**config.mk**
```make
export PLATFORM = asap7
export DESIGN_NAME = csi_hs_tx_seq
export DESIGN_NICKNAME = d
export VERILOG_FILES = /design/src/rtl/csi_dphy_pkg.sv /design/src/rtl/csi_seq_timer.sv /design/src/rtl/csi_hs_tx_seq.sv
export SDC_FILE = /design/constraint.sdc
export NUM_CORES = 1
export LEC_CHECK = 0
export BUFFER_PORTS_ARGS = -buffer_cell BUFx2_ASAP7_75t_R
export CAP_MARGIN = 20
export CORE_ASPECT_RATIO = 0.8
export CORE_UTILIZATION = 50
export CORNER = TC
export DETAILED_ROUTE_END_ITERATION = 10
export GPL_TIMING_DRIVEN = 0
export PLACE_DENSITY = 0.74
export RECOVER_POWER = 100
export SKIP_CTS_REPAIR_TIMING = 1
export SYNTH_ARGS = -nofsm -noshare
export SYNTH_HDL_FRONTEND = slang
export SYNTH_HIERARCHICAL = 1
export SYNTH_MINIMUM_KEEP_SIZE = 0
export SYNTH_SLANG_ARGS = --single-unit
```
**constraint.sdc**
```tcl
# times in ps, capacitances in fF
create_clock -name clk -period 400 [get_ports clk]
set_input_delay 20 -clock clk [delete_from_list [all_inputs] [get_ports clk]]
set_output_delay 20 -clock clk [all_outputs]
set_load 5 [all_outputs]
```
**src/rtl/csi_dphy_pkg.sv**
```systemverilog
// Shared D-PHY definitions for the CSI transmit lane: sequencer states,
// LP line states and the HS sync byte.
package csi_dphy_pkg;

  typedef enum logic [2:0] {
    S_IDLE,
    S_LP01,
    S_LP00,
    S_HS_ZERO,
    S_SYNC,
    S_DATA,
    S_TRAIL,
    S_EXIT
  } hs_tx_state_t;

  // Encoded as {dp, dn}
  typedef enum logic [1:0] {
    LP00 = 2'b00,
    LP01 = 2'b01,
    LP11 = 2'b11
  } lp_state_t;

  localparam logic [7:0] C_HS_SYNC = 8'hB8;

  // Trail drives the inverse of the last line bit for the whole trail period
  function automatic logic [7:0] trail_byte(input logic last_bit);
    return {8{~last_bit}};
  endfunction

endpackage

```
**src/rtl/csi_seq_timer.sv**
```systemverilog
// Loadable down-counter used for every HS entry/exit timing interval.
// done is high while the count sits at zero.
module csi_seq_timer #(
  parameter int P_CNT_W = 8
) (
  input  logic               clk,
  input  logic               rst,
  input  logic               load,
  input  logic [P_CNT_W-1:0] load_val,
  output logic               done
);

  logic [P_CNT_W-1:0] count;

  always_ff @(posedge clk) begin
    if (rst) begin
      count <= '0;
    end else if (load) begin
      count <= load_val;
    end else if (count != '0) begin
      count <= count - 1'b1;
    end
  end

  assign done = (count == '0);

endmodule

```
**src/rtl/csi_hs_tx_seq.sv**
```systemverilog
// D-PHY data-lane HS burst sequencer: LP-11 -> LP-01 -> LP-00 -> HS-zero ->
// sync -> payload -> trail -> LP-11, with all entry/exit timing in byte clocks.
module csi_hs_tx_seq
  import csi_dphy_pkg::*;
#(
  parameter int P_T_LPX        = 2,
  parameter int P_T_HS_PREPARE = 3,
  parameter int P_T_HS_ZERO    = 5,
  parameter int P_T_HS_TRAIL   = 4,
  parameter int P_T_HS_EXIT    = 6,
  parameter int P_CNT_W        = 8
) (
  input  logic       clk,
  input  logic       rst,
  input  logic       tx_req,
  input  logic [7:0] s_data,
  input  logic       s_valid,
  input  logic       s_last,
  output logic       s_ready,
  output logic       busy,
  output logic       lp_dp,
  output logic       lp_dn,
  output logic       hs_en,
  output logic [7:0] hs_data,
  output logic       underflow
);

  localparam logic [P_CNT_W-1:0] C_LD_LPX     = P_CNT_W'(P_T_LPX - 1);
  localparam logic [P_CNT_W-1:0] C_LD_PREPARE = P_CNT_W'(P_T_HS_PREPARE - 1);
  localparam logic [P_CNT_W-1:0] C_LD_ZERO    = P_CNT_W'(P_T_HS_ZERO - 1);
  localparam logic [P_CNT_W-1:0] C_LD_TRAIL   = P_CNT_W'(P_T_HS_TRAIL - 1);
  localparam logic [P_CNT_W-1:0] C_LD_EXIT    = P_CNT_W'(P_T_HS_EXIT - 1);

  hs_tx_state_t       state;
  hs_tx_state_t       state_next;
  logic               tmr_load;
  logic [P_CNT_W-1:0] tmr_load_val;
  logic               tmr_done;
  logic               last_bit;
  logic               last_bit_next;

  lp_state_t          lp_q;
  lp_state_t          lp_d;
  logic               hs_en_d;
  logic [7:0]         hs_data_d;
  logic               busy_d;
  logic               underflow_d;

  csi_seq_timer #(
    .P_CNT_W (P_CNT_W)
  ) u_timer (
    .clk      (clk),
    .rst      (rst),
    .load     (tmr_load),
    .load_val (tmr_load_val),
    .done     (tmr_done)
  );

  always_ff @(posedge clk) begin
    if (rst) begin
      state    <= S_IDLE;
      last_bit <= 1'b1;
    end else begin
      state    <= state_next;
      last_bit <= last_bit_next;
    end
  end

  // Output values are decided from the current state and inputs, then
  // registered together, so an accepted byte leaves on the same output cycle
  // as the DATA state that took it.
  always_comb begin
    state_next    = state;
    tmr_load      = 1'b0;
    tmr_load_val  = '0;
    last_bit_next = last_bit;
    lp_d          = LP11;
    hs_en_d       = 1'b0;
    hs_data_d     = 8'h00;
    busy_d        = (state != S_IDLE);
    underflow_d   = 1'b0;

    unique case (state)
      S_IDLE: begin
        if (tx_req) begin
          state_next   = S_LP01;
          tmr_load     = 1'b1;
          tmr_load_val = C_LD_LPX;
        end
      end

      S_LP01: begin
        lp_d = LP01;
        if (tmr_done) begin
          state_next   = S_LP00;
          tmr_load     = 1'b1;
          tmr_load_val = C_LD_PREPARE;
        end
      end

      S_LP00: begin
        lp_d = LP00;
        if (tmr_done) begin
          state_next   = S_HS_ZERO;
          tmr_load     = 1'b1;
          tmr_load_val = C_LD_ZERO;
        end
      end

      S_HS_ZERO: begin
        lp_d    = LP00;
        hs_en_d = 1'b1;
        if (tmr_done) begin
          state_next   = S_SYNC;
          tmr_load     = 1'b1;
          tmr_load_val = '0;
        end
      end

      S_SYNC: begin
        lp_d          = LP00;
        hs_en_d       = 1'b1;
        hs_data_d     = C_HS_SYNC;
        last_bit_next = C_HS_SYNC[7];
        if (tmr_done) begin
          state_next   = S_DATA;
          tmr_load     = 1'b1;
          tmr_load_val = '0;
        end
      end

      // An empty cycle before s_last is an underflow: close the burst at once
      // with trail level taken from the last byte actually sent.
      S_DATA: begin
        lp_d    = LP00;
        hs_en_d = 1'b1;
        if (s_valid) begin
          hs_data_d     = s_data;
          last_bit_next = s_data[7];
          if (s_last) begin
            state_next   = S_TRAIL;
            tmr_load     = 1'b1;
            tmr_load_val = C_LD_TRAIL;
          end
        end else begin
          hs_data_d    = trail_byte(last_bit);
          underflow_d  = 1'b1;
          state_next   = S_TRAIL;
          tmr_load     = 1'b1;
          tmr_load_val = C_LD_TRAIL;
        end
      end

      S_TRAIL: begin
        lp_d      = LP00;
        hs_en_d   = 1'b1;
        hs_data_d = trail_byte(last_bit);
        if (tmr_done) begin
          state_next   = S_EXIT;
          tmr_load     = 1'b1;
          tmr_load_val = C_LD_EXIT;
        end
      end

      S_EXIT: begin
        if (tmr_done) begin
          state_next = S_IDLE;
        end
      end

      default: begin
        state_next = S_IDLE;
      end
    endcase
  end

  always_ff @(posedge clk) begin
    if (rst) begin
      lp_q      <= LP11;
      hs_en     <= 1'b0;
      hs_data   <= 8'h00;
      busy      <= 1'b0;
      underflow <= 1'b0;
      s_ready   <= 1'b0;
    end else begin
      lp_q      <= lp_d;
      hs_en     <= hs_en_d;
      hs_data   <= hs_data_d;
      busy      <= busy_d;
      underflow <= underflow_d;
      s_ready   <= (state_next == S_DATA);
    end
  end

  assign lp_dp = lp_q[1];
  assign lp_dn = lp_q[0];

endmodule

```
==> impl_metrics.tcl, run 1 <==
set metrics [dict create \
    crit_chain "AND4x1 > BUFx2 > NAND2x1 > INVx1 > INVx1 > NOR2x1 > AO21x1 > BUFx5 > OR3x1 > OAI22x1" \
    ir_drop_uv 3650 \
    syn-cell-area_sq_um 20.0 \
    row_count 20 \
    drt_iter0_markers 37 \
    synth_warnings 33 \
    clk_pin_slew_ps 48 \
    viasPerCell 6.08 \
    crit_required_ps 437 \
    path_delay_family "buffers and inverters" \
    async_reset_ff_share_pct 0 \
    ant_nets 0 \
    grt_max_degree 16 \
    core_sq_um 37.9 \
    gp_congestion 0.511 \
    wl_per_cell_microns 1.46 \
    synth_cell_type_count 32 \
    critPathMaxFanout 10 \
    die-height_microns 7.65 \
    routed_wl_microns 361 \
    holdCritPathClass "primary input to flip-flop" \
    min_period_over_period_pct 90.7 \
    final_hold_viol_count 0 \
    drc 0 \
    cts_sinks 26 \
    fmax_mhz 2760 \
    track_usage_pct 6.50 \
    cts_tree "done" \
    cap_violations 0 \
    combinationalPowerShare_pct 48.0 \
    cts-root-buf "BUFx2" \
    die-area_sq_um 69.4 \
    synth_seq_area_share_pct 38.0 \
    crit_path_max_incr_delay_ps 73 \
    yosys.cell_count.top_type "INVx1" \
    powerDensity_mw_per_mm2 11500 \
    internal-power_w 0.000176 \
    seq_power_share_pct 40.1 \
    setup_viol 0 \
    diodes 0 \
    synth_area_per_cell_sq_um 0.126 \
    power_w 0.000281 \
    fp.dieW_microns 9.07 \
    grt_pass1_vias 1386 \
    final_net_count 221 \
    synth_flop_cell "DFFHQNx1" \
    cts.path.max_buffers 2 \
    numCtsBuffers 3 \
    vias 1501 \
    clk_latency_ps 52 \
    worstMarginPinSlew_ps 67.4 \
    synth_area_leaders "DFFHQNx1 (38%), OA21x2 (6.6%), AND2x2 (6.1%), INVx1 (6.1%), AND3x1 (3.9%)" \
    clockPowerShare_pct 12.0 \
    crit_top_cell "INVx1" \
    worst_ep_arrival_time_ps 400 \
    grt_pass1_wl_microns 579 \
    yosys.area.top_type_share_pct 38.0 \
    fill_cells 204 \
    io_pins 27 \
    rsz0062_at_grt "false" \
    dp_hpwl_microns 261 \
    synth_cells 159 \
    slew_headroom_pct 78.9 \
    switching_share_pct 37.4 \
    overflow 0 \
    skew_ps 5.42 \
    setup-tns-final_ps 0 \
    synth.top_cells.by_count "INVx1 (28), DFFHQNx1 (26), AND2x2 (14)" \
    endpoint_kind "flip-flop" \
    path_class "flip-flop to flip-flop" \
    place.port_buffers 26 \
    synth-seq-cells 26 \
    leakagePower_nw 21.9 \
    cp_slowest_cell "DFFHQNx1" \
    initial_core_util_pct 52.7 \
    synth_area_leader_cell "DFFHQNx1" \
    fin_crit_ps 363 \
    htreeDepth 1 \
    startpoint_type "flip-flop" \
    finalMaxSlewViolations 0 \
    status "finished clean" \
    switchingPower_w 0.000105 \
    crit_buf_inv 4 \
    area_delta_synth_final_pct 22.3 \
    drive_above_1_share_pct 47.3 \
    firstDrtPassIters 2 \
]
metrics by stage:
| stage | util (%) | cell area [sq um] | setup slack [ps] | hold slack [ps] | instances |
|---|---|---|---|---|---|
| detailed placement | 61.2 | 23.2 | 53.1 | 46.3 | 229 |
| floorplan | - | 20.1 | 77.9 | 17.4 | 163 |
| CTS | 62.0 | 23.5 | 48.9 | -17.9 | 233 |
| global placement | 61.2 | 23.2 | 52.3 | 45.0 | 229 |
| global route | 64.5 | 24.4 | 21.3 | 1.73 | 247 |
| finish | 64.5 | 24.4 | 37.2 | 2.16 | 247 |
layout by cell type (no fill, tap or decap), types with 5 or more instances in the layout:
cell and count:
BUFx2 46, INVx1 28, NAND2x1 7, AO21x1 7, DFFHQNx1 26, AND3x1 9, AND2x2 14, OA21x2 13
TIELOx1 5, NOR2x1 6
path summary, 6_finish.rpt:
kind / slack [ps] / endpoint / start / depth (start not counted)
worst max-delay path: 37 / u_timer/count[7] / u_timer/count[1] / 10
worst min-delay path: 2 / busy / rst / 3
worst max register to register: 37 / u_timer/count[7] / u_timer/count[1] / 10
worst min register to register: 71 / last_bit / last_bit / 2
flip-flops by register name (all words and copies together) (netlist names):
register / flops
lp_q: 2
last_bit: 1
hs_data: 8
u_timer/count: 8
busy: 1
underflow: 1
state: 3
hs_en: 1
s_ready: 1
power groups by stage:
stage | clock, W | sequential [W] | combinational (W)
detailed placement | 0 | 0.000117 | 0.000136
finish | 0.0000336 | 0.000113 | 0.000135
floorplan | 0 | 0.000115 | 0.000122
CTS | 0.0000339 | 0.000113 | 0.000137
global placement | 0 | 0.000116 | 0.000135
global route | 0.0000363 | 0.000113 | 0.000141
area by class of cell:
class / count / area, sq um / area share, %
Multi-Input combinational cell: 97 / 10.3 / 42.1
Sequential cell: 26 / 7.58 / 31.0
Timing Repair Buffer: 40 / 2.92 / 11.9
Inverter: 28 / 1.22 / 5.01
Tap cell: 40 / 1.17 / 4.77
Buffer: 7 / 0.744 / 3.04
Clock buffer: 3 / 0.219 / 0.895
Tie cell: 5 / 0.219 / 0.895
Clock inverter: 1 / 0.0729 / 0.298
routing by layer:
| layer | global-route usage (%) | wire, microns |
|---|---|---|
| M4 | 2.76 | 29 |
| M2 | 15.0 | 148 |
| M7 | 0 | 0 |
| M6 | 0 | 0 |
| M5 | 2.08 | 14 |
| M3 | 12.1 | 168 |
worst register-to-register path: stages (launching register included):
cell	delay (ps)
DFFHQNx1	73
AND4x1	26
BUFx2	32
NAND2x1	28
INVx1	28
INVx1	30
NOR2x1	17
AO21x1	29
BUFx5	34
OR3x1	34
OAI22x1	15
cell families (layout without fill, tap and decap cells):
logic type / count (synthesis) / after routing / synth area share, %
AND/OR/NAND/NOR: 53 / 53 / 25.0
buffers and inverters: 35 / 79 / 10.3
AO/OA/AOI/OAI: 41 / 41 / 24.2
XOR/XNOR: 3 / 3 / 2.41
flip-flops: 26 / 26 / 38.0
other: 1 / 5 / 0.219
(Power assumes the default switching activity.)
==> run 2: changes to the inputs <==
--- a/config.mk
+++ b/config.mk
@@ -14,6 +14,7 @@
 export GPL_TIMING_DRIVEN = 0
 export PLACE_DENSITY = 0.74
 export RECOVER_POWER = 100
+export REMOVE_ABC_BUFFERS = 1
 export SKIP_CTS_REPAIR_TIMING = 1
 export SYNTH_ARGS = -nofsm -noshare
 export SYNTH_HDL_FRONTEND = slang
==> run 2 against run 1 <==
Flip-flop and latch count stayed put; final cell count is 2.8% lower; final area is 3.5% lower; register-to-register slack worse by 7 ps; critical path depth is 1 lower; routed wire length is 13% lower; via count is 2.3% lower; worst setup slack worse by 7.3 ps; critical endpoint is now u_timer/count[5]; clock power is 2% lower.
==> impl_metrics.tcl, run 2 (same netlist as run 1, synthesis figures left out) <==
set metrics [dict create \
    status "finished clean" \
    clk_latency_ps 53 \
    core_sq_um 37.9 \
    endpoint_kind "flip-flop" \
    min_period_over_period_pct 92.5 \
    most-common-layout-cells "BUFx2 (43), INVx1 (28), DFFHQNx1 (26)" \
    final_hold_viol_count 0 \
    m3_length_microns 145 \
    place.port_buffers 26 \
    gp_congestion 0.493 \
    dp_hpwl_microns 238 \
    grt_pass1_wl_microns 511 \
    mostFrequentLayoutCell "BUFx2" \
    cts_tree "done" \
    dr_wl_m4_microns 30 \
    cap_violations 0 \
    numCtsBuffers 3 \
    io_pins 27 \
    setup-tns-final_ps 0 \
    routed_wl_microns 313 \
    critPathMaxFanout 13 \
    wl_per_cell_microns 1.30 \
    row_count 20 \
    slew_headroom_pct 58.7 \
    finalMaxSlewViolations 0 \
    r2r_slack_ps 30 \
    htreeDepth 1 \
    fp.dieW_microns 9.07 \
    clk_pin_slew_ps 46 \
    worst_ep_arrival_time_ps 411 \
    final_net_count 214 \
    grt_max_degree 18 \
    fin_util_pct 62.2 \
    track_usage_pct 5.75 \
    ant_nets 0 \
    drc 0 \
    overflow 0 \
    setup_viol 0 \
    viasPerCell 6.11 \
    rr_worst_depth 9 \
    firstDrtPassIters 2 \
    diodes 0 \
    drt_iter0_markers 44 \
    crit_required_ps 441 \
    holdWs_ps 2.16 \
    regArea_sq_um 7.58 \
    cts-root-buf "BUFx2" \
    hold_depth 3 \
    cts.path.max_buffers 2 \
    holdCritPathClass "primary input to flip-flop" \
    hold_end "hs_data[7]" \
    wl_m2_microns 119 \
    top_regs "hs_data x8, u_timer/count x8, state x3" \
    die-height_microns 7.65 \
    critPathLaunch "u_timer/count[1]" \
    min_from "s_data[7]" \
    r2r_start "u_timer/count[1]" \
    die-area_sq_um 69.4 \
    leakagePower_nw 20.6 \
    grt_pass1_vias 1278 \
    worstMarginPinSlew_ps 132 \
    area_delta_synth_final_pct 18.1 \
    multi_input_area_sq_um 10.2 \
    fmax_mhz 2700 \
    initial_core_util_pct 52.7 \
    cts_sinks 26 \
    timing.rr.end "u_timer/count[5]" \
    path_class "flip-flop to flip-flop" \
    startpoint_type "flip-flop" \
    ir_drop_uv 3290 \
    vias 1466 \
    fill_cells 205 \
    skew_ps 6.00 \
    drive_above_1_share_pct 45.5 \
    rsz0062_at_grt "false" \
    fin_crit_ps 370 \
    powerDensity_mw_per_mm2 11400 \
]
[run 2: metrics by stage]
| step | power, W | worst slack [ps] | cell area (sq um) | instances |
|---|---|---|---|---|
| final | 0.000270 | 29.9 | 23.6 | 240 |
| after floorplan | 0.000222 | 48.8 | 19.3 | 156 |
| after detailed placement | 0.000237 | 13.3 | 22.4 | 222 |
| after global placement | 0.000235 | 18.7 | 22.4 | 222 |
| after global routing | 0.000279 | 17.5 | 23.6 | 240 |
| after CTS | 0.000268 | 12.4 | 22.7 | 226 |
[run 2: cell type report]
class	instances	share of cell area [%]
multi-input cells	97	43.2
flip-flops and latches	26	32.1
repair buffers	40	12.4
inverters	28	5.19
well taps	40	4.94
clock buffers	3	0.927
tie cells	5	0.927
clock inverters	1	0.309
[run 2: routing by layer]
| metal | part of all wire, % | track usage, % |
|---|---|---|
| M6 | 0 | 0 |
| M2 | 38 | 12.7 |
| M5 | 5.8 | 2.89 |
| M3 | 46 | 10.3 |
| M7 | 0 | 0 |
| M4 | 9.6 | 2.63 |
[run 2: power breakdown]
group	internal [W]	switching, W
logic	0.0000602	0.0000590
registers	0.0000990	0.0000190
clock network	0.00000892	0.0000239
[run 2: worst max-delay path by stage]
stage	end	cells after the start
floorplan	u_timer/count[5]	9
global placement	u_timer/count[5]	9
detailed placement	u_timer/count[5]	9
CTS	u_timer/count[5]	9
global route	u_timer/count[5]	9
finish	u_timer/count[5]	9
[run 2: worst max-delay path, stage by stage (launching register included)]
cell and delay (ps):
DFFHQNx1 73, AND4x1 51, NAND2x1 38, INVx1 30
INVx1 29, NOR2x1 17, AO21x2 44, INVx1 21
OA21x2 25, OA31x2 27
==> run 3: changes to the inputs <==
--- a/config.mk
+++ b/config.mk
@@ -12,9 +12,11 @@
 export CORNER = TC
 export DETAILED_ROUTE_END_ITERATION = 10
 export GPL_TIMING_DRIVEN = 0
-export PLACE_DENSITY = 0.74
+export MAX_ROUTING_LAYER = M5
+export PLACE_DENSITY = 0.78
 export RECOVER_POWER = 100
 export REMOVE_ABC_BUFFERS = 1
+export SETUP_SLACK_MARGIN = 30.0
 export SKIP_CTS_REPAIR_TIMING = 1
 export SYNTH_ARGS = -nofsm -noshare
 export SYNTH_HDL_FRONTEND = slang
==> run 3 against run 2 <==
Via count fell by 1.0%; power rose by 0.66%; fmax rose by 4.8%; critical path type unchanged; largest power group unchanged.
==> impl_metrics.tcl, run 3 (same netlist as run 1, synthesis figures left out) <==
set metrics [dict create \
    status "finished clean" \
    row_count 20 \
    setup-tns-final_ps 0 \
    clk_pin_slew_ps 45 \
    viasPerCell 6.05 \
    worstMarginPinSlew_ps 136 \
    path_class "flip-flop to flip-flop" \
    drt_iter0_markers 46 \
    rsz0062_at_grt "false" \
    powerDensity_mw_per_mm2 11500 \
    place.port_buffers 26 \
    fmax_mhz 2830 \
    crit_top_cell "INVx1" \
    leakagePower_nw 20.6 \
    grt_use_m3_pct 11.7 \
    cts_tree "done" \
    cap_violations 0 \
    cts-root-buf "BUFx2" \
    global_route.usage.m2_pct 13.4 \
    grt_pass1_vias 1311 \
    vias 1451 \
    firstDrtPassIters 2 \
    startpoint_type "flip-flop" \
    min_period_over_period_pct 88.3 \
    track_usage_pct 8.06 \
    drive_above_1_share_pct 46.0 \
    most-common-layout-cells "BUFx2 (43), INVx1 (28), DFFHQNx1 (26)" \
    post-place-cells 222 \
    worst_ep_arrival_time_ps 394 \
    holdCritPathClass "primary input to flip-flop" \
    ir_drop_uv 3270 \
    crit_path_max_incr_delay_ps 77 \
    io_pins 27 \
    area_delta_synth_final_pct 18.2 \
    drc 0 \
    ant_nets 0 \
    endpoint_kind "flip-flop" \
    slew_headroom_pct 57.6 \
    diodes 0 \
    htreeDepth 1 \
    clk_latency_ps 52 \
    fin_crit_ps 353 \
    final_hold_viol_count 0 \
    gp_congestion 0.494 \
    fp.dieW_microns 9.07 \
    die-height_microns 7.65 \
    initial_core_util_pct 52.7 \
    overflow 0 \
    critPathMaxFanout 13 \
    die-area_sq_um 69.4 \
    crit_required_ps 441 \
    core_sq_um 37.9 \
    crit_chain "AND4x2 > NAND2x1 > INVx1 > INVx1 > NOR2x1 > AO21x2 > INVx1 > OA21x2 > OA31x2" \
    final_cells 240 \
    grtUsagem4_pct 2.33 \
    numCtsBuffers 3 \
    setup_viol 0 \
    grt_pass1_wl_microns 550 \
    skew_ps 5.27 \
    grt_max_degree 18 \
    final_net_count 214 \
    cp_slowest_cell "DFFHQNx1" \
    holdWs_ps 2.96 \
    routed_wl_microns 347 \
    dp_hpwl_microns 253 \
    cts_sinks 26 \
    finalMaxSlewViolations 0 \
    mostFrequentLayoutCell "BUFx2" \
    grt-busiest-layer "M2" \
    top_regs "hs_data x8, u_timer/count x8, state x3" \
    cts.path.max_buffers 2 \
    wl_per_cell_microns 1.45 \
]
run 3: metrics by stage:
stage | util (%) | power (W) | cell area, sq um | setup WS (ps)
floorplan | - | 0.000222 | 19.3 | 48.8
global route | 62.3 | 0.000281 | 23.6 | 34.4
global placement | 59.0 | 0.000235 | 22.4 | 22.7
detailed placement | 59.0 | 0.000239 | 22.4 | 15.1
CTS | 59.8 | 0.000268 | 22.7 | 9.56
finish | 62.3 | 0.000272 | 23.6 | 46.9
run 3: worst paths after layout:
path,endpoint,slack [ps],cells past startpoint,start
hold / removal,hs_data[7],3,3,s_data[7]
setup / recovery,u_timer/count[5],47,9,u_timer/count[0]
hold reg to reg,last_bit,70,2,last_bit
setup reg to reg,u_timer/count[5],47,9,u_timer/count[0]
run 3: layer usage:
metal	part of all wire [%]	wire (microns)
M7	0	0
M3	49	171
M2	38	131
M4	6.3	22
M5	6.1	21
M6	0	0
run 3: worst max-delay path, delay by kind of cell, from the launching register on:
family | cells | cell delay, ps
AOI/OAI and AO/OA | 3 | 95
buffers and inverters | 3 | 79
and+or+nand+nor | 3 | 88
DFF | 1 | 77
run 3: layout make-up:
class                      count  area (sq um)
multi-input combinational     97          10.2
tap                           40          1.17
clock inverter                 1        0.0729
timing repair buffer          40          2.92
clock buffer                   3         0.219
inverter                      28          1.22
sequential                    26          7.58
fill                         206          14.3
tie                            5         0.219
run 3: where the power goes:
group	leakage (nW)	total, W	internal (W)	switching (W)
registers	5.75	0.000118	0.0000990	0.0000192
logic	14.6	0.000121	0.0000609	0.0000602
clock network	0.281	0.0000324	0.00000890	0.0000235
